This run uses the ASAP7 PDK with modified .lib files. The gates' delay, capacitance and power values were changed, so the results differ from those of the original ASAP7. The other PDK files (.lef, .gds, wire RC) are unchanged.

<file path="config.mk">
export PLATFORM = asap7
export DESIGN_NAME = pm_requester_flat
export DESIGN_NICKNAME = d
export VERILOG_FILES = /design/src/rtl/pm_requester_if.sv /design/src/rtl/pm_requester.sv /design/src/flat_wrapper.sv
export SDC_FILE = /design/constraint.sdc
export NUM_CORES = 1
export LEC_CHECK = 0
export BC_NLDM_LIB_FILES = /design/modified/asap7sc7p5t_AO_RVT_FF_nldm_211120.lib /design/modified/asap7sc7p5t_INVBUF_RVT_FF_nldm_220122.lib /design/modified/asap7sc7p5t_OA_RVT_FF_nldm_211120.lib /design/modified/asap7sc7p5t_SIMPLE_RVT_FF_nldm_211120.lib /design/modified/asap7sc7p5t_SEQ_RVT_FF_nldm_220123.lib
export BUFFER_PORTS_ARGS = -buffer_cell BUFx2_ASAP7_75t_R
export CAP_MARGIN = 0
export CORE_UTILIZATION = 54
export CORNER = BC
export DETAILED_ROUTE_END_ITERATION = 12
export PLACE_DENSITY = 0.86
export SLEW_MARGIN = 10
export SYNTH_ARGS = -nofsm -noshare
export SYNTH_HDL_FRONTEND = slang
export SYNTH_SLANG_ARGS = --single-unit
</file>
<file path="constraint.sdc">
# times in ps, capacitances in fF
create_clock -name clk -period 311 [get_ports clk]
set_input_delay 46.65 -clock clk [delete_from_list [all_inputs] [get_ports clk]]
set_output_delay 46.65 -clock clk [all_outputs]
set_load 0.5 [all_outputs]
</file>
<file path="src/rtl/pm_requester_if.sv">
// Request/response and multiplier-side bus for pm_requester.
// master = host plus multiplier environment, slave = the requester itself.
interface pm_requester_if #(
  parameter int PW = 14,
  parameter int SW = 7
);
  logic          req_valid;
  logic          req_ready;
  logic [PW-1:0] req_point;
  logic [SW-1:0] req_scalar;
  logic          rsp_valid;
  logic          rsp_ready;
  logic [PW-1:0] rsp_point;
  logic          rsp_error;
  logic [PW-1:0] pm_point;
  logic [SW-1:0] pm_scalar;
  logic          pm_start;
  logic [PW-1:0] pm_result;
  logic          pm_done;

  modport master (
    output req_valid, req_point, req_scalar, rsp_ready, pm_result, pm_done,
    input  req_ready, rsp_valid, rsp_point, rsp_error, pm_point, pm_scalar, pm_start
  );

  modport slave (
    input  req_valid, req_point, req_scalar, rsp_ready, pm_result, pm_done,
    output req_ready, rsp_valid, rsp_point, rsp_error, pm_point, pm_scalar, pm_start
  );
endinterface

</file>
<file path="src/rtl/pm_requester.sv">
// Initiator-side controller wrapping the point multiplier start/done protocol in valid/ready channels.
// Optional wait timeout is enabled by defining PM_TIMEOUT_EN.
module pm_requester #(
  parameter int PW      = 14,
  parameter int SW      = 7,
  parameter int TIMEOUT = 1024
) (
  input  logic           clk,
  input  logic           rst_n,
  pm_requester_if.slave  bus
);

  typedef enum logic [1:0] {IDLE, LAUNCH, WAIT, RESP} state_t;

  state_t state, state_nxt;
  logic   timeout_hit;
  logic   accept;
  logic   zero_scalar;

  if (TIMEOUT < 1) begin : g_timeout_check
    $error("pm_requester: TIMEOUT must be at least 1");
  end

  assign accept      = (state == IDLE) && bus.req_valid;
  assign zero_scalar = (bus.req_scalar == {SW{1'b0}});

  always_ff @(posedge clk or negedge rst_n) begin
    if (!rst_n) state <= IDLE;
    else        state <= state_nxt;
  end

  always_comb begin
    state_nxt = state;
    case (state)
      IDLE:    if (bus.req_valid) state_nxt = zero_scalar ? RESP : LAUNCH;
      LAUNCH:  state_nxt = WAIT;
      WAIT:    if (bus.pm_done || timeout_hit) state_nxt = RESP;
      RESP:    if (bus.rsp_ready) state_nxt = IDLE;
      default: state_nxt = IDLE;
    endcase
  end

  // Every output is a flop fed from the next state, so nothing is combinational from inputs.
  always_ff @(posedge clk or negedge rst_n) begin
    if (!rst_n) begin
      bus.req_ready <= 1'b1;
      bus.rsp_valid <= 1'b0;
      bus.pm_start  <= 1'b0;
      bus.pm_point  <= {PW{1'b0}};
      bus.pm_scalar <= {SW{1'b0}};
      bus.rsp_point <= {PW{1'b0}};
    end else begin
      bus.req_ready <= (state_nxt == IDLE);
      bus.rsp_valid <= (state_nxt == RESP);
      bus.pm_start  <= (state_nxt == LAUNCH);
      if (accept) begin
        bus.pm_point  <= bus.req_point;
        bus.pm_scalar <= bus.req_scalar;
        if (zero_scalar) bus.rsp_point <= {PW{1'b0}};
      end
      if (state == WAIT) begin
        if (bus.pm_done)      bus.rsp_point <= bus.pm_result;
        else if (timeout_hit) bus.rsp_point <= {PW{1'b0}};
      end
    end
  end

`ifdef PM_TIMEOUT_EN
  localparam int CW = $clog2(TIMEOUT + 1);

  logic [CW-1:0] wait_cnt;

  // Counter is zero on WAIT entry; hitting TIMEOUT-1 here means TIMEOUT WAIT cycles have elapsed.
  always_ff @(posedge clk or negedge rst_n) begin
    if (!rst_n)              wait_cnt <= {CW{1'b0}};
    else if (state != WAIT)  wait_cnt <= {CW{1'b0}};
    else                     wait_cnt <= wait_cnt + 1'b1;
  end

  assign timeout_hit = (state == WAIT) && (wait_cnt == CW'(TIMEOUT - 1));

  always_ff @(posedge clk or negedge rst_n) begin
    if (!rst_n) begin
      bus.rsp_error <= 1'b0;
    end else if (accept) begin
      bus.rsp_error <= 1'b0;
    end else if (state == WAIT) begin
      if (bus.pm_done)      bus.rsp_error <= 1'b0;
      else if (timeout_hit) bus.rsp_error <= 1'b1;
    end
  end
`else
  assign timeout_hit   = 1'b0;
  assign bus.rsp_error = 1'b0;
`endif

endmodule

</file>
<file path="src/flat_wrapper.sv">
// flat-port wrapper written by rule: the top's interface ports become plain ports
module pm_requester_flat 
#(
  parameter int PW      = 14,
  parameter int SW      = 7,
  parameter int TIMEOUT = 1024
)
  (clk, rst_n, bus_req_valid, bus_req_point, bus_req_scalar, bus_rsp_ready, bus_pm_result, bus_pm_done, bus_req_ready, bus_rsp_valid, bus_rsp_point, bus_rsp_error, bus_pm_point, bus_pm_scalar, bus_pm_start);
  pm_requester_if #(.PW(PW), .SW(SW)) bus_i ();
  input  logic clk;
  input  logic rst_n;
  input wire logic [$bits(bus_i.req_valid)-1:0] bus_req_valid;
  input wire logic [$bits(bus_i.req_point)-1:0] bus_req_point;
  input wire logic [$bits(bus_i.req_scalar)-1:0] bus_req_scalar;
  input wire logic [$bits(bus_i.rsp_ready)-1:0] bus_rsp_ready;
  input wire logic [$bits(bus_i.pm_result)-1:0] bus_pm_result;
  input wire logic [$bits(bus_i.pm_done)-1:0] bus_pm_done;
  output wire logic [$bits(bus_i.req_ready)-1:0] bus_req_ready;
  output wire logic [$bits(bus_i.rsp_valid)-1:0] bus_rsp_valid;
  output wire logic [$bits(bus_i.rsp_point)-1:0] bus_rsp_point;
  output wire logic [$bits(bus_i.rsp_error)-1:0] bus_rsp_error;
  output wire logic [$bits(bus_i.pm_point)-1:0] bus_pm_point;
  output wire logic [$bits(bus_i.pm_scalar)-1:0] bus_pm_scalar;
  output wire logic [$bits(bus_i.pm_start)-1:0] bus_pm_start;
  assign bus_i.req_valid = bus_req_valid;
  assign bus_i.req_point = bus_req_point;
  assign bus_i.req_scalar = bus_req_scalar;
  assign bus_i.rsp_ready = bus_rsp_ready;
  assign bus_i.pm_result = bus_pm_result;
  assign bus_i.pm_done = bus_pm_done;
  assign bus_req_ready = bus_i.req_ready;
  assign bus_rsp_valid = bus_i.rsp_valid;
  assign bus_rsp_point = bus_i.rsp_point;
  assign bus_rsp_error = bus_i.rsp_error;
  assign bus_pm_point = bus_i.pm_point;
  assign bus_pm_scalar = bus_i.pm_scalar;
  assign bus_pm_start = bus_i.pm_start;
  pm_requester #(.PW(PW), .SW(SW), .TIMEOUT(TIMEOUT)) u_core (.clk(clk), .rst_n(rst_n), .bus(bus_i));
endmodule
</file>
<file path="asap7_excerpts/config.mk">
# From asap7/config.mk (excerpt)
# The design's config.mk overrides what is set with ?=.
export DONT_USE_CELLS          = *x1p*_ASAP7* *xp*_ASAP7*
export DONT_USE_CELLS          += SDF* ICG*
export IO_PLACER_H             ?= M4
export IO_PLACER_V             ?= M5
export PLACE_DENSITY ?= 0.60
export MIN_ROUTING_LAYER       ?= M2
export MIN_CLK_ROUTING_LAYER   ?= M4
export MAX_ROUTING_LAYER       ?= M7
</file>
<file path="asap7_excerpts/tech.lef">
# From asap7/lef/asap7_tech_1x_201209.lef (excerpt)
LAYER M1
  TYPE ROUTING ;
  DIRECTION VERTICAL ;
  PITCH 0.036 ;
  WIDTH 0.018 ;
END M1
LAYER M2
  TYPE ROUTING ;
  DIRECTION HORIZONTAL ;
  WIDTH 0.018 ;
  PITCH 0.045 0.036 ;
END M2
LAYER M3
  TYPE ROUTING ;
  DIRECTION VERTICAL ;
  PITCH 0.036 ;
  WIDTH 0.018 ;
END M3
LAYER M4
  TYPE ROUTING ;
  DIRECTION HORIZONTAL ;
  PITCH 0.048 ;
  WIDTH 0.024 ;
END M4
LAYER M5
  TYPE ROUTING ;
  DIRECTION VERTICAL ;
  PITCH 0.048 ;
  WIDTH 0.024 ;
END M5
LAYER M6
  TYPE ROUTING ;
  DIRECTION HORIZONTAL ;
  PITCH 0.064 ;
  WIDTH 0.032 ;
END M6
LAYER M7
  TYPE ROUTING ;
  DIRECTION VERTICAL ;
  PITCH 0.064 ;
  WIDTH 0.032 ;
  TYPE ROUTING ;
  DIRECTION VERTICAL ;
END M7
# From asap7/lef/asap7sc7p5t_28_R_1x_220121a.lef (excerpt)
SITE asap7sc7p5t
  CLASS CORE ;
  SIZE 0.054 BY 0.270 ;
END asap7sc7p5t
</file>
<file path="asap7_excerpts/setRC.tcl">
# From asap7/setRC.tcl (excerpt)
# kohm/um and fF/um, for estimates until the routed wires are extracted.
set_layer_rc -layer M2 -resistance 4.62311E-02 -capacitance 1.84542E-01
set_layer_rc -layer M3 -resistance 3.63251E-02 -capacitance 1.53955E-01
set_layer_rc -layer M4 -resistance 2.03083E-02 -capacitance 1.89434E-01
set_layer_rc -layer M5 -resistance 1.93005E-02 -capacitance 1.71593E-01
set_layer_rc -layer M6 -resistance 1.18619E-02 -capacitance 1.76146E-01
set_layer_rc -layer M7 -resistance 1.25311E-02 -capacitance 1.47030E-01
set_wire_rc -signal -resistance 3.23151E-02 -capacitance 1.73323E-01
set_wire_rc -clock -resistance 5.13971E-02 -capacitance 1.44549E-01
</file>
<file path="asap7_excerpts/modified/cells.lib">
/* modified .lib (not the original values) */
/* An excerpt, not the whole library; the values are the modified ones that the flow read. It holds,
   for a selection of cell families, the type with the most total area after synthesis of run 1.
   Some cells of the worst setup path after layout of run 1 are included. Delay tables are given for
   some arcs of that path, cut to the rows and columns near its slews and loads. Where several
   tables fit an arc's edges, the slowest sets its delay; tables that set no delay on this path are
   left out. The other tables are samples, cut to their first index points. All files have the units
   and conditions of the first. Everything else is left out. */
/* /design/modified/asap7sc7p5t_AO_RVT_FF_nldm_211120.lib (modified) */
library (asap7sc7p5t_AO_RVT_FF_nldm_211120) {
  delay_model : table_lookup;
  capacitive_load_unit (1,ff);
  leakage_power_unit : "1pW";
  time_unit : "1ps";
  voltage_unit : "1V";
  input_threshold_pct_fall : 50;
  input_threshold_pct_rise : 50;
  nom_voltage : 0.77;
  output_threshold_pct_fall : 50;
  output_threshold_pct_rise : 50;
  slew_lower_threshold_pct_fall : 10;
  slew_lower_threshold_pct_rise : 10;
  slew_upper_threshold_pct_fall : 90;
  slew_upper_threshold_pct_rise : 90;
  lu_table_template (delay_template_7x7_x1) {
    variable_1 : input_net_transition;
    variable_2 : total_output_net_capacitance;
  }
  power_lut_template (power_template_7x7_x1) {
    variable_1 : input_transition_time;
    variable_2 : total_output_net_capacitance;
  }
  cell (AO21x1_ASAP7_75t_R) {
    area : 0.08748;
    leakage_power () {
      value : 74.6337;
    }
    pin (Y) {
      direction : output;
      function : "(A1 * A2) + (B)";
      internal_power () {
        related_pin : "B";
        when : "(!A1 * !A2)";
        rise_power (power_template_7x7_x1) {
          index_1 ("5, 10");
          index_2 ("0.72, 1.44, 2.88");
          values ( \
            "0.1283, 0.134336, 0.13957", \
            "0.122139, 0.127106, 0.132524" \
          );
        }
      }
    }
    pin (A1) {
      direction : input;
      capacitance : 0.483606;
    }
    pin (A2) {
      direction : input;
      capacitance : 0.494655;
    }
    pin (B) {
      direction : input;
      capacitance : 0.494881;
    }
  }
  cell (AO22x2_ASAP7_75t_R) {
    area : 0.1458;
    pin (Y) {
      direction : output;
      function : "(A1 * A2) + (B1 * B2)";
      timing () {
        related_pin : "A2";
        timing_sense : positive_unate;
        timing_type : combinational;
        when : "(A1 * !B1 * !B2)";
        cell_rise (delay_template_7x7_x1) {
          index_1 ("40, 80, 160");
          index_2 ("1.44, 2.88");
          values ( \
            "25.0776, 27.6116", \
            "30.8754, 33.4994", \
            "38.4365, 41.2168" \
          );
        }
      }
    }
    pin (A1) {
      direction : input;
      capacitance : 0.446709;
    }
    pin (A2) {
      direction : input;
      capacitance : 0.485506;
    }
    pin (B1) {
      direction : input;
      capacitance : 0.475317;
    }
    pin (B2) {
      direction : input;
      capacitance : 0.506037;
    }
  }
}
/* /design/modified/asap7sc7p5t_INVBUF_RVT_FF_nldm_220122.lib (modified) */
library (asap7sc7p5t_INVBUF_RVT_FF_nldm_211120) {
  lu_table_template (delay_template_7x7_x1) {
    variable_1 : input_net_transition;
    variable_2 : total_output_net_capacitance;
  }
  cell (BUFx2_ASAP7_75t_R) {
    area : 0.0729;
    leakage_power () {
      value : 106.984;
    }
    pin (Y) {
      direction : output;
      function : "A";
      timing () {
        related_pin : "A";
        timing_sense : positive_unate;
        timing_type : combinational;
        cell_rise (delay_template_7x7_x1) {
          index_1 ("5, 10");
          index_2 ("1.44, 2.88");
          values ( \
            "14.2446, 16.8118", \
            "15.9563, 18.5169" \
          );
        }
      }
    }
    pin (A) {
      direction : input;
      capacitance : 0.513567;
    }
  }
  cell (INVx1_ASAP7_75t_R) {
    area : 0.04374;
    leakage_power () {
      value : 50.2289;
    }
    pin (Y) {
      direction : output;
      function : "!A";
      timing () {
        related_pin : "A";
        timing_sense : negative_unate;
        timing_type : combinational;
        cell_rise (delay_template_7x7_x1) {
          index_1 ("40, 80");
          index_2 ("0.72, 1.44, 2.88");
          values ( \
            "13.2042, 17.5403, 24.4424", \
            "17.7474, 23.7008, 32.9015" \
          );
        }
      }
    }
    pin (A) {
      direction : input;
      capacitance : 0.74525;
    }
  }
}
/* /design/modified/asap7sc7p5t_OA_RVT_FF_nldm_211120.lib (modified) */
library (asap7sc7p5t_OA_RVT_FF_nldm_211120) {
  lu_table_template (delay_template_7x7_x1) {
    variable_1 : input_net_transition;
    variable_2 : total_output_net_capacitance;
  }
  cell (OA21x2_ASAP7_75t_R) {
    area : 0.10206;
    leakage_power () {
      value : 120.761;
    }
    pin (Y) {
      direction : output;
      function : "(A1 * B) + (A2 * B)";
      timing () {
        related_pin : "A1";
        timing_sense : positive_unate;
        timing_type : combinational;
        cell_rise (delay_template_7x7_x1) {
          index_1 ("5, 10");
          index_2 ("1.44, 2.88, 5.76");
          values ( \
            "12.9397, 15.0333, 18.6195", \
            "14.1488, 16.2429, 19.8263" \
          );
        }
      }
    }
    pin (A1) {
      direction : input;
      capacitance : 0.568888;
    }
    pin (A2) {
      direction : input;
      capacitance : 0.596611;
    }
    pin (B) {
      direction : input;
      capacitance : 0.585415;
    }
  }
}
/* /design/modified/asap7sc7p5t_SIMPLE_RVT_FF_nldm_211120.lib (modified) */
library (asap7sc7p5t_SIMPLE_RVT_FF_nldm_250407) {
  lu_table_template (delay_template_7x7) {
    variable_1 : input_net_transition;
    variable_2 : total_output_net_capacitance;
  }
  power_lut_template (power_template_7x7) {
    variable_1 : input_transition_time;
    variable_2 : total_output_net_capacitance;
  }
  cell (AND2x2_ASAP7_75t_R) {
    area : 0.08748;
    cell_leakage_power : 152.62;
    leakage_power () {
      value : 152.62;
    }
    pin (Y) {
      direction : output;
      function : "(A * B)";
      internal_power () {
        related_pin : "B";
        rise_power (power_template_7x7) {
          index_1 ("5, 10, 20");
          index_2 ("1.44, 2.88");
          values ( \
            "0.617897, 0.638531", \
            "0.608554, 0.62659", \
            "0.596796, 0.607952" \
          );
        }
      }
    }
    pin (A) {
      direction : input;
      capacitance : 0.548561;
    }
    pin (B) {
      direction : input;
      capacitance : 0.559701;
    }
  }
  cell (AND3x1_ASAP7_75t_R) {
    area : 0.08748;
    pin (Y) {
      direction : output;
      function : "(A * B * C)";
      timing () {
        related_pin : "B";
        timing_sense : positive_unate;
        timing_type : combinational;
        cell_rise (delay_template_7x7) {
          index_1 ("20, 40");
          index_2 ("5.76, 11.52, 23.04");
          values ( \
            "36.0381, 51.9248, 83.3347", \
            "39.2053, 55.1439, 86.5678" \
          );
        }
      }
    }
    pin (A) {
      direction : input;
      capacitance : 0.633722;
    }
    pin (B) {
      direction : input;
      capacitance : 0.594074;
    }
    pin (C) {
      direction : input;
      capacitance : 0.626054;
    }
  }
  cell (NAND3x2_ASAP7_75t_R) {
    area : 0.2916;
    cell_leakage_power : 305.655;
    leakage_power () {
      value : 305.655;
    }
    pin (Y) {
      direction : output;
      function : "(!A) + (!B) + (!C)";
      timing () {
        related_pin : "A";
        timing_sense : negative_unate;
        timing_type : combinational;
        cell_rise (delay_template_7x7) {
          index_1 ("5, 10");
          index_2 ("1.44, 2.88");
          values ( \
            "9.9792, 12.9286", \
            "12.1296, 15.0273" \
          );
        }
      }
    }
    pin (A) {
      direction : input;
      capacitance : 2.45743;
    }
    pin (B) {
      direction : input;
      capacitance : 2.3978;
    }
    pin (C) {
      direction : input;
      capacitance : 2.22471;
    }
  }
  cell (NOR2x1_ASAP7_75t_R) {
    area : 0.08748;
    cell_leakage_power : 52.2951;
    leakage_power () {
      value : 52.2951;
    }
    pin (Y) {
      direction : output;
      function : "(!A * !B)";
      timing () {
        related_pin : "A";
        timing_sense : negative_unate;
        timing_type : combinational;
        cell_rise (delay_template_7x7) {
          index_1 ("5, 10, 20");
          index_2 ("0.72, 1.44");
          values ( \
            "8.78647, 11.2328", \
            "10.3647, 12.8891", \
            "12.398, 15.4077" \
          );
        }
      }
    }
    pin (A) {
      direction : input;
      capacitance : 0.81708;
    }
    pin (B) {
      direction : input;
      capacitance : 0.828143;
    }
  }
  cell (OR2x2_ASAP7_75t_R) {
    area : 0.08748;
    cell_leakage_power : 149.519;
    leakage_power () {
      value : 149.519;
    }
    pin (Y) {
      direction : output;
      function : "(A) + (B)";
      timing () {
        related_pin : "A";
        timing_sense : positive_unate;
        timing_type : combinational;
        cell_rise (delay_template_7x7) {
          index_1 ("5, 10, 20");
          index_2 ("1.44, 2.88, 5.76");
          values ( \
            "15.1407, 17.6373, 22.0386", \
            "16.7951, 19.2852, 23.6946", \
            "19.9131, 22.4031, 26.8008" \
          );
        }
      }
    }
    pin (A) {
      direction : input;
      capacitance : 0.424848;
    }
    pin (B) {
      direction : input;
      capacitance : 0.423311;
    }
  }
  cell (TIEHIx1_ASAP7_75t_R) {
    area : 0.04374;
    cell_leakage_power : 1.61726;
    leakage_power () {
      value : 1.61726;
    }
    pin (H) {
      direction : output;
      function : "1";
    }
  }
}
/* /design/modified/asap7sc7p5t_SEQ_RVT_FF_nldm_220123.lib (modified) */
library (asap7sc7p5t_SEQ_RVT_FF_nldm_220123) {
  lu_table_template (delay_template_7x7) {
    variable_1 : input_net_transition;
    variable_2 : total_output_net_capacitance;
  }
  power_lut_template (passive_power_template_7x1) {
    variable_1 : input_transition_time;
  }
  cell (DFFASRHQNx1_ASAP7_75t_R) {
    area : 0.37908;
    leakage_power () {
      value : 358.461;
    }
    pin (QN) {
      direction : output;
      function : "IQN";
      timing () {
        related_pin : "CLK";
        timing_sense : non_unate;
        timing_type : rising_edge;
        cell_fall (delay_template_7x7) {
          index_1 ("20, 40");
          index_2 ("5.76, 11.52, 23.04");
          values ( \
            "75.9125, 95.3281, 129.957", \
            "81.0943, 100.522, 135.194" \
          );
        }
      }
    }
    pin (CLK) {
      direction : input;
      capacitance : 0.508184;
      internal_power () {
        when : "(!D * !RESETN * !SETN * !QN)";
        rise_power (passive_power_template_7x1) {
          index_1 ("5, 10, 20");
          values ( \
            "0.270945, 0.267025, 0.263227" \
          );
        }
      }
    }
    pin (D) {
      direction : input;
      capacitance : 0.629663;
    }
    pin (RESETN) {
      direction : input;
      capacitance : 0.810938;
    }
    pin (SETN) {
      direction : input;
      capacitance : 1.1761;
    }
    ff (IQN,IQNN) {
      clear : "!SETN";
      clocked_on : "CLK";
      next_state : "!D";
      preset : "!RESETN";
    }
  }
}
</file>
Results with the modified .lib:
=== Cells and area after synthesis of run 1, for the excerpt's cell types ===
{| class="wikitable"
|+ Instances and area
! cell type !! count !! area of all instances (sq um)
|-
| DFFASRHQNx1 || 40 || 15.163
|-
| AND2x2 || 21 || 1.837
|-
| AO21x1 || 20 || 1.750
|-
| INVx1 || 40 || 1.750
|-
| NOR2x1 || 17 || 1.487
|-
| AO22x2 || 10 || 1.458
|-
| BUFx2 || 6 || 0.437
|-
| OA21x2 || 3 || 0.306
|-
| NAND3x2 || 1 || 0.292
|-
| OR2x2 || 3 || 0.262
|-
| AND3x1 || 2 || 0.175
|-
| TIEHIx1 || 1 || 0.044
|-
| types not in the excerpt (10) || 15 || 1.706
|-
| total || 179 || 26.667
|}

=== Slew, load and delay along the final worst setup path of run 1 ===
Extracted parasitics: loads include the wires, and delays are computed at the effective capacitance, not at the whole load.

* Kind: register to register
* Launch clock arrival: 41.6 ps

{| class="wikitable"
|+ Arc by arc
! cell type !! arc !! edges !! input wire delay (ps) !! input slew (ps) !! fanout !! output load (fF) !! cell delay (ps) !! output arrival (ps)
|-
| DFFASRHQNx1 || CLK -> QN || rise -> fall || 0.0 || 26.1 || 6 || 6.01 || 78.2 || 119.8
|-
| INVx1 || A -> Y || fall -> rise || 0.3 || 53.4 || 3 || 2.25 || 23.8 || 144.0
|-
| AND3x1 || B -> Y || rise -> rise || 0.1 || 29.9 || 28 || 20.66 || 75.1 || 219.2
|-
| AO22x2 || A2 -> Y || rise -> rise || 6.8 || 140.9 || 1 || 0.72 || 35.3 || 261.3
|}

* Arrival: 261.4 ps
* Required time: 338.0 ps
* Setup slack: 76.6 ps

Results with the modified .lib:
==> results of run 1 <==
==> cells by family after synthesis <==
| kind of cell | Yosys count |
|---|---|
| AO/OA/AOI/OAI | 38 |
| AND/OR/NAND/NOR | 48 |
| buffers and inverters | 51 |
| other | 2 |
| flip-flops | 40 |
==> registers in the layout (all words and copies together), names as in the netlist <==
signal,count
u_core.bus.pm_point,14
u_core.bus.rsp_point,14
u_core.bus.pm_scalar,7
u_core.state,2
u_core.bus.pm_start,1
u_core.bus.req_ready,1
u_core.bus.rsp_valid,1
==> power by group through the flow <==
| stage | combinational [mW] | clock, mW | sequential [mW] |
|---|---|---|---|
| after floorplan | 0.252 | 0 | 0.302 |
| after global placement | 0.356 | 0 | 0.312 |
| after detailed placement | 0.361 | 0 | 0.313 |
| after CTS | 0.363 | 0.0873 | 0.309 |
| after global routing | 0.381 | 0.0920 | 0.313 |
| final | 0.360 | 0.0861 | 0.309 |
==> routing by layer <==
layer,wire length (um),global-route usage (%),up-vias
M2,169,17.3,960
M5,37,4.53,0
M7,0,0,-
M3,237,15.4,152
M4,84,5.16,41
M6,0,0,0
M1,-,-,729
==> per-stage QoR <==
stage / utilization, % / instances
CTS: 74.8 / 343
finish: 74.8 / 343
global placement: 73.8 / 336
detailed placement: 73.8 / 336
floorplan: - / 218
global route: 74.8 / 343
==> worst min-delay path by stage <==
stage	end	depth (start not counted)	start	slack (ps)
after CTS	u_core.bus.rsp_point[11]	2	bus_pm_result[11]	10
final	u_core.bus.rsp_point[11]	2	bus_pm_result[11]	11
after global routing	u_core.bus.rsp_point[2]	2	bus_pm_result[2]	7
after global placement	u_core.bus.pm_point[13]	2	u_core.bus.pm_point[13]	54
after floorplan	u_core.bus.req_ready	0	rst_n	14
after detailed placement	u_core.bus.pm_point[13]	2	u_core.bus.pm_point[13]	54
==> cell type report <==
class | instances | area [sq um]
flip-flops and latches | 40 | 15.2
fillers | 246 | 11.8
multi-input cells | 86 | 8.75
repair buffers | 78 | 5.70
inverters | 41 | 1.82
tie cells | 41 | 1.79
well taps | 50 | 1.46
clock buffers | 6 | 0.437
clock inverters | 1 | 0.0583
==> placed cells by master (no fill, tap or decap), drive strengths merged <==
cell	netlist	final
BUF	10	84
INV	41	42
DFFASRHQN	40	40
TIEHI	1	40
AND2	22	22
AO21	20	20
NOR2	18	18
AO22	14	14
OR2	3	3
OA21	3	3
AND3	2	2
NAND3	1	1
OR4	1	1
OR5	1	1
AOI22	1	1
TIELO	1	1
==> results.txt, run 1 <==
Post-DR vias/cell -> 5.49
# diodes -> 0
DPL Wire Length -> 401 um
Critical path origin -> u_core.state[1]
Worst Setup EP -> u_core.bus.rsp_point[9]
Simple-gate portion of the synthesized area -> 17.1%
Top Ports -> 79
Switching Fraction -> 34.0%
Cell accounting for the most synthesized area -> DFFASRHQNx1
Top-area cell type share of the netlist area -> 56.9%
Yosys synthesis warning count -> 1
Worst slew pin tran -> 147 ps
Die height -> 9.03 um
Sw Pwr -> 0.257 mW
Core ar. -> 47.0 sq um
Startpoint types -> flop
Final worst path period need -> 234 ps
Max Clock Skew -> 2.35 ps
Worst-path cell chain -> INVx1 > AND3x1 > AO22x2
Final WL -> 528 um
Number of H-tree levels -> 2
I/O Buffers -> 77
Buf+Inv Stages, Crit Path -> 1
Post-layout net count -> 333
Clock network power share -> 11.4%
DR vias -> 1882
Setup TNS -> 0 ps
Adder-Cell Fraction of Synth Area -> 0%
XOR/XNOR share of the synthesized area -> 0%
RSZ-0062 raised after global routing -> no
RR Endpoint -> u_core.bus.rsp_point[9]
Largest family of logic cells by synthesized area -> simple AND/OR/NAND/NOR gates
Combinational fraction of design power -> 47.7%
Finished Cell Area -> 35.2 sq um
Final hold vios -> 0
Slew margin rel. -> 53.9%
Mapped Area -> 26.7 sq um
Post-synth ARST share -> 100%
Maximum VDD drop -> 3.59 mV
Post-synth top cells -> DFFASRHQNx1, INVx1, AND2x2
Post-synthesis sequential area ratio -> 56.9%
Lkg Pwr -> 21.8 nW
Wire per inst -> 1.54 um
CTS Sinks -> 40
Min-Delay Path Class -> in -> reg
Starting Density -> 56.7%
Worst R2R Setup Slack -> 77 ps
Worst slack, placed -> 85.5 ps
Hold-fix buffers, CTS -> 0
Worst R2R Path Depth -> 3
Int Power -> 0.498 mW
Slew Limit Fails -> 0
Max Buffers Root-to-Sink -> 2
Die area -> 81.5 sq um
Cell Pwr Density -> 21500 mW/mm^2
Critical path arrival -> 261 ps
Area Growth Syn to Fin -> 31.9%
FP Rows -> 25
Synth Instances -> 179
Die Span X -> 9.03 um
Crit path max-delay family -> flip-flops
Crit share post-route -> 75.4%
Final Total Pwr -> 0.755 mW
Setup WS post-layout -> 76.6 ps
Compound-cell area share of the yosys netlist -> 15.7%
Total congestion overflow -> 0
RePlAce Congestion -> 0.527
FMAX -> 4270 MHz
Fraction of layout cells with a size suffix above 1 -> 43.0%
Top_reg_cell synth -> DFFASRHQNx1
Vias in the first global route -> 1891
Gr usage total -> 8.51%
First-pass GRT wire length -> 839 um
Post-CTS Resized -> 0
Routed Antenna Nets -> 0
Largest cells by area after synthesis -> DFFASRHQNx1, AND2x2, AO21x1, INVx1, NOR2x1
Worst path depth -> 3
Hold Slack -> 10.7 ps
CP max-delay cell -> DFFASRHQNx1
Reg clk slew, reported paths -> 28 ps
Total CTS buffers -> 5
Placed Instance Area -> 34.7 sq um
Worst skew pair latency -> 42 ps
Iteration-0 DRC count of the detailed router -> 48
CTS tree -> done
Max_cap viols -> 0
Root Buffer -> BUFx2
Postcts setup bufs -> 0
Status -> complete, no violations
# setup viols final -> 0
Flop pwr share -> 40.9%
Critical path type -> reg -> reg
Post-synth cell types -> 22
Residual DRC -> 0
CP Data Required Time -> 338 ps
Critical R2R Launch -> u_core.state[1]
First-pass DRT Iterations -> 3
Largest net degree at the start of global routing -> 41
#FFs+latches synth -> 40
Avg Cell Area, Syn -> 0.149 sq um
Critical path peak fanout -> 28
Worst Setup End Kind -> flop
CP max stage delay -> 78 ps
No activity file was read; power rests on OpenSTA's default activity.
==> inputs of run 2 (changes only) <==
--- a/config.mk
+++ b/config.mk
@@ -8,10 +8,10 @@
 export BC_NLDM_LIB_FILES = /design/modified/asap7sc7p5t_AO_RVT_FF_nldm_211120.lib /design/modified/asap7sc7p5t_INVBUF_RVT_FF_nldm_220122.lib /design/modified/asap7sc7p5t_OA_RVT_FF_nldm_211120.lib /design/modified/asap7sc7p5t_SIMPLE_RVT_FF_nldm_211120.lib /design/modified/asap7sc7p5t_SEQ_RVT_FF_nldm_220123.lib
 export BUFFER_PORTS_ARGS = -buffer_cell BUFx2_ASAP7_75t_R
 export CAP_MARGIN = 0
-export CORE_UTILIZATION = 54
+export CORE_UTILIZATION = 45
 export CORNER = BC
 export DETAILED_ROUTE_END_ITERATION = 12
-export PLACE_DENSITY = 0.86
+export PLACE_DENSITY = 0.77
 export SLEW_MARGIN = 10
 export SYNTH_ARGS = -nofsm -noshare
 export SYNTH_HDL_FRONTEND = slang
==> constraint.sdc (replaced) <==
# times in ps, capacitances in fF
create_clock -name clk -period 200 [get_ports clk]
set_input_delay 30 -clock clk [delete_from_list [all_inputs] [get_ports clk]]
set_output_delay 30 -clock clk [all_outputs]
set_load 0.5 [all_outputs]
Results with the modified .lib:
==> results.txt, run 2 (synthesis results as in run 1) <==
Status -> complete, no violations
Fraction of layout cells with a size suffix above 1 -> 47.5%
Final Total Pwr -> 1.21 mW
DR vias -> 1979
Worst slack, placed -> 8.44 ps
DPL Wire Length -> 399 um
First-pass DRT Iterations -> 3
Worst Setup End Kind -> flop
Routed Antenna Nets -> 0
Worst skew pair latency -> 43 ps
M2 WL -> 217 um
Setup WS post-layout -> 18.3 ps
M4 WL -> 51 um
Iteration-0 DRC count of the detailed router -> 41
M3 routed WL -> 239 um
Total CTS buffers -> 5
CTS tree -> done
Post-DR vias/cell -> 5.29
Commonest non-fill, non-tap cells in the layout -> BUFx2, INVx1, DFFASRHQNx1, TIEHIx1, AND2x2
Number of H-tree levels -> 2
Residual DRC -> 0
Slew margin rel. -> 83.5%
CTS Sinks -> 40
Slew Limit Fails -> 0
CP Data Required Time -> 229 ps
Largest net degree at the start of global routing -> 29
Max_cap viols -> 0
Critical path type -> reg -> reg
Worst R2R Path Depth -> 5
Worst R2R Setup Slack -> 18 ps
Worst slew pin tran -> 52.8 ps
RePlAce Congestion -> 0.521
# diodes -> 0
Die Span X -> 9.70 um
Reg clk slew, reported paths -> 29 ps
Final worst path period need -> 182 ps
Starting Density -> 46.0%
I/O Buffers -> 77
Final hold vios -> 0
Area Growth Syn to Fin -> 40.2%
RR Endpoint -> u_core.bus.rsp_point[4]
RSZ-0062 raised after global routing -> no
Core ar. -> 58.0 sq um
Die height -> 9.70 um
# setup viols final -> 0
Die area -> 94.1 sq um
Setup TNS -> 0 ps
Critical R2R Launch -> u_core.state[0]
Wire per inst -> 1.44 um
Cell Pwr Density -> 32300 mW/mm^2
Regs by FF count -> u_core.bus.pm_point (14), u_core.bus.rsp_point (14), u_core.bus.pm_scalar (7)
FMAX -> 5500 MHz
Maximum VDD drop -> 5.57 mV
Critical path peak fanout -> 28
Startpoint types -> flop
Critical path arrival -> 211 ps
Vias in the first global route -> 1960
Total congestion overflow -> 0
Min-Delay Path Class -> in -> async
First-pass GRT wire length -> 912 um
Final WL -> 540 um
Max Buffers Root-to-Sink -> 2
Commonest non-fill, non-tap cell in the layout -> BUFx2
Lkg Pwr -> 23.7 nW
Max Clock Skew -> 3.41 ps
Post-layout net count -> 357
FP Rows -> 28
Gr usage total -> 7.43%
Root Buffer -> BUFx2
Top Ports -> 79
Crit share post-route -> 90.9%
[run 2: changes by cell type in the layout (fill, tap and decap cells not counted), sizes merged]
cell  previous run  this run
INV             42        43
BUF             84       108
[run 2: critical path, stage by stage (launching register included)]
cell and delay, ps:
DFFASRHQNx1 71, BUFx3 27, AND3x1 14, BUFx6f 21, NOR2x1 13, AO22x2 16
[run 2: where the power goes]
part | total [mW] | switching, mW | internal, mW
registers | 0.468 | 0.0682 | 0.399
logic | 0.599 | 0.243 | 0.356
clock network | 0.143 | 0.0970 | 0.0457
total | 1.21 | 0.409 | 0.801
[run 2: through the flow]
step | std cells | hold WS, ps | cell area (sq um) | utilization [%]
floorplan | 218 | -2.24 | 28.4 | -
global placement | 347 | 36.2 | 35.4 | 61.1
detailed placement | 347 | 36.0 | 35.4 | 61.1
CTS | 372 | 2.53 | 37.2 | 64.2
global route | 374 | 1.69 | 37.4 | 64.5
finish | 374 | 4.07 | 37.4 | 64.5
[run 2: layout make-up]
type / instances / area, sq um
Tap cell: 56 / 1.63
Clock inverter: 2 / 0.131
Clock buffer: 6 / 0.437
Fill cell: 350 / 20.6
Tie cell: 41 / 1.79
Timing Repair Buffer: 102 / 7.67
Multi-Input combinational cell: 86 / 8.75
Sequential cell: 40 / 15.2
Inverter: 41 / 1.82
[run 2: repair_timing]
item / in CTS / in global routing
hold endpoints to repair: 33 / 0
endpoints found under the setup margin: 0 / 7
setup buffers: 0 / 2
resized for setup: 0 / 0
hold buffers: 17 / 0
[run 2: worst max-delay path by stage]
stage                                          end             from  cells past startpoint
after global placement    u_core.bus.rsp_point[13]  u_core.state[1]                      4
final                      u_core.bus.rsp_point[4]  u_core.state[0]                      5
after global routing       u_core.bus.rsp_point[4]  u_core.state[0]                      5
after floorplan            u_core.bus.rsp_point[0]  u_core.state[1]                      5
after CTS                 u_core.bus.rsp_point[10]  u_core.state[1]                      4
after detailed placement  u_core.bus.rsp_point[13]  u_core.state[1]                      4
[run 2: per-layer routing]
layer  track usage [%]  vias to the layer above  part of all wire [%]
M7                   0                        -                     0
M5                3.30                        0                   5.7
M2                17.1                     1040                    40
M3                13.3                      123                    44
M6                   0                        0                     0
M1                   -                      778                     -
M4                3.12                       38                   9.4
==> inputs of run 3 (changes only) <==
--- a/config.mk
+++ b/config.mk
@@ -8,10 +8,10 @@
 export BC_NLDM_LIB_FILES = /design/modified/asap7sc7p5t_AO_RVT_FF_nldm_211120.lib /design/modified/asap7sc7p5t_INVBUF_RVT_FF_nldm_220122.lib /design/modified/asap7sc7p5t_OA_RVT_FF_nldm_211120.lib /design/modified/asap7sc7p5t_SIMPLE_RVT_FF_nldm_211120.lib /design/modified/asap7sc7p5t_SEQ_RVT_FF_nldm_220123.lib
 export BUFFER_PORTS_ARGS = -buffer_cell BUFx2_ASAP7_75t_R
 export CAP_MARGIN = 0
-export CORE_UTILIZATION = 45
+export CORE_UTILIZATION = 50
 export CORNER = BC
 export DETAILED_ROUTE_END_ITERATION = 12
-export PLACE_DENSITY = 0.77
+export PLACE_DENSITY = 0.81
 export SLEW_MARGIN = 10
 export SYNTH_ARGS = -nofsm -noshare
 export SYNTH_HDL_FRONTEND = slang
==> constraint.sdc (replaced) <==
# times in ps, capacitances in fF
create_clock -name clk -period 190 [get_ports clk]
set_input_delay 28.5 -clock clk [delete_from_list [all_inputs] [get_ports clk]]
set_output_delay 28.5 -clock clk [all_outputs]
set_load 0.5 [all_outputs]
Results with the modified .lib:
==> results.txt, run 3 (synthesis results as in run 1) <==
Iteration-0 DRC count of the detailed router -> 57
FP Rows -> 26
Combinational fraction of design power -> 49.5%
Final worst path period need -> 184 ps
Switching Fraction -> 33.9%
Final WL -> 550 um
Post-layout net count -> 363
Routed Antenna Nets -> 0
Starting Density -> 52.5%
Min-Delay Path Class -> in -> reg
DR vias -> 2000
Total congestion overflow -> 0
Slew margin rel. -> 84.4%
Post-CTS Resized -> 0
Clock network power share -> 11.9%
Root Buffer -> BUFx2
RR Endpoint -> u_core.bus.rsp_point[0]
CTS tree -> done
Crit share post-route -> 97.1%
Worst skew pair latency -> 42 ps
Die height -> 9.30 um
RePlAce Congestion -> 0.520
Critical path origin -> u_core.state[0]
Commonest non-fill, non-tap cell in the layout -> BUFx2
Flop pwr share -> 38.6%
Commonest non-fill, non-tap cells in the layout -> BUFx2, INVx1, DFFASRHQNx1, TIEHIx1, AND2x2
# setup viols final -> 0
Die area -> 86.5 sq um
DPL Wire Length -> 415 um
# diodes -> 0
Largest net degree at the start of global routing -> 29
Post-DR vias/cell -> 5.32
Max Buffers Root-to-Sink -> 2
Worst Setup End Kind -> flop
CTS Sinks -> 40
Hold Crit Depth -> 3
Critical R2R Launch -> u_core.state[0]
Int Power -> 0.845 mW
Worst R2R Path Depth -> 5
Status -> complete, no violations
Die Span X -> 9.30 um
Max Clock Skew -> 2.44 ps
Slew Limit Fails -> 0
Non-filler cells, final -> 376
Lkg Pwr -> 24.1 nW
Total CTS buffers -> 5
First-pass GRT wire length -> 903 um
I/O Buffers -> 77
Worst slew pin tran -> 49.8 ps
First-pass DRT Iterations -> 3
Wire per inst -> 1.46 um
Core ar. -> 50.8 sq um
Residual DRC -> 0
Top Ports -> 79
Critical path type -> reg -> reg
Setup WS post-layout -> 5.60 ps
Critical path arrival -> 212 ps
Area Growth Syn to Fin -> 41.7%
Max_cap viols -> 0
Critical path peak fanout -> 28
Placed instance count -> 344
Cell Pwr Density -> 33800 mW/mm^2
CP Data Required Time -> 218 ps
Worst R2R Setup Slack -> 6 ps
Min-delay src -> bus_req_point[13]
Final hold vios -> 0
FMAX -> 5420 MHz
Worst slack, placed -> 5.64 ps
Reg clk slew, reported paths -> 30 ps
Startpoint types -> flop
Setup TNS -> 0 ps
Maximum VDD drop -> 6.86 mV
Worst Setup EP -> u_core.bus.rsp_point[0]
Regs by FF count -> u_core.bus.pm_point (14), u_core.bus.rsp_point (14), u_core.bus.pm_scalar (7)
Gr usage total -> 8.17%
Fraction of layout cells with a size suffix above 1 -> 48.5%
Number of H-tree levels -> 2
Sw Pwr -> 0.434 mW
Vias in the first global route -> 2025
run 3: cell count changes in the layout (fill, tap and decap cells not counted), sizes merged:
cell / before / now
BUF: 108 / 114
run 3: worst min-delay path by stage:
stage / to
after floorplan: u_core.bus.req_ready
after global placement: u_core.bus.pm_point[0]
after detailed placement: u_core.bus.pm_point[0]
after CTS: u_core.bus.pm_point[10]
after global routing: u_core.bus.pm_point[13]
final: u_core.bus.pm_point[13]
run 3: per-stage QoR:
step	hold WS [ps]	instance area (sq um)	utilization, %	power, mW
after floorplan	-3.74	28.5	-	0.912
after global placement	30.0	35.4	69.8	1.11
after detailed placement	30.2	35.4	69.8	1.12
after CTS	2.47	37.3	73.5	1.28
after global routing	0.825	37.8	74.4	1.33
final	3.64	37.8	74.4	1.28
run 3: layer usage:
layer	GRT usage [%]	vias to the layer above	wire (um)
M7	0	-	0
M6	0	0	0
M5	5.19	0	51
M4	3.23	59	49
M3	16.7	128	281
M2	15.0	1023	167
M1	-	790	-
run 3: area by class of cell:
type | instances | area [sq um]
Clock inverter | 2 | 0.131
Tap cell | 52 | 1.52
Tie cell | 41 | 1.79
Sequential cell | 40 | 15.2
Multi-Input combinational cell | 86 | 8.75
Clock buffer | 6 | 0.437
Fill cell | 295 | 13.0
Inverter | 41 | 1.82
Timing Repair Buffer | 108 | 8.16
run 3: repair_timing:
| item | CTS | global route |
|---|---|---|
| setup endpoints to repair | 0 | 15 |
| setup buffers | 0 | 1 |
| endpoints found under the hold margin | 27 | 5 |
| hold buffers | 18 | 5 |
run 3: power by group through the flow:
| stage | logic (mW) | registers, mW | clock network [mW] |
|---|---|---|---|
| 3_3_place_gp | 0.608 | 0.504 | 0 |
| 5_1_grt | 0.671 | 0.501 | 0.162 |
| 6_report | 0.633 | 0.494 | 0.152 |
| 4_1_cts | 0.626 | 0.500 | 0.156 |
| 3_5_place_dp | 0.615 | 0.508 | 0 |
| 2_1_floorplan | 0.418 | 0.494 | 0 |
run 3: worst max-delay path, stage by stage, from the launching register on:
cell	delay, ps
DFFASRHQNx1	71
BUFx3	28
AND3x1	15
BUFx6f	21
NOR2x1	13
AO22x2	16
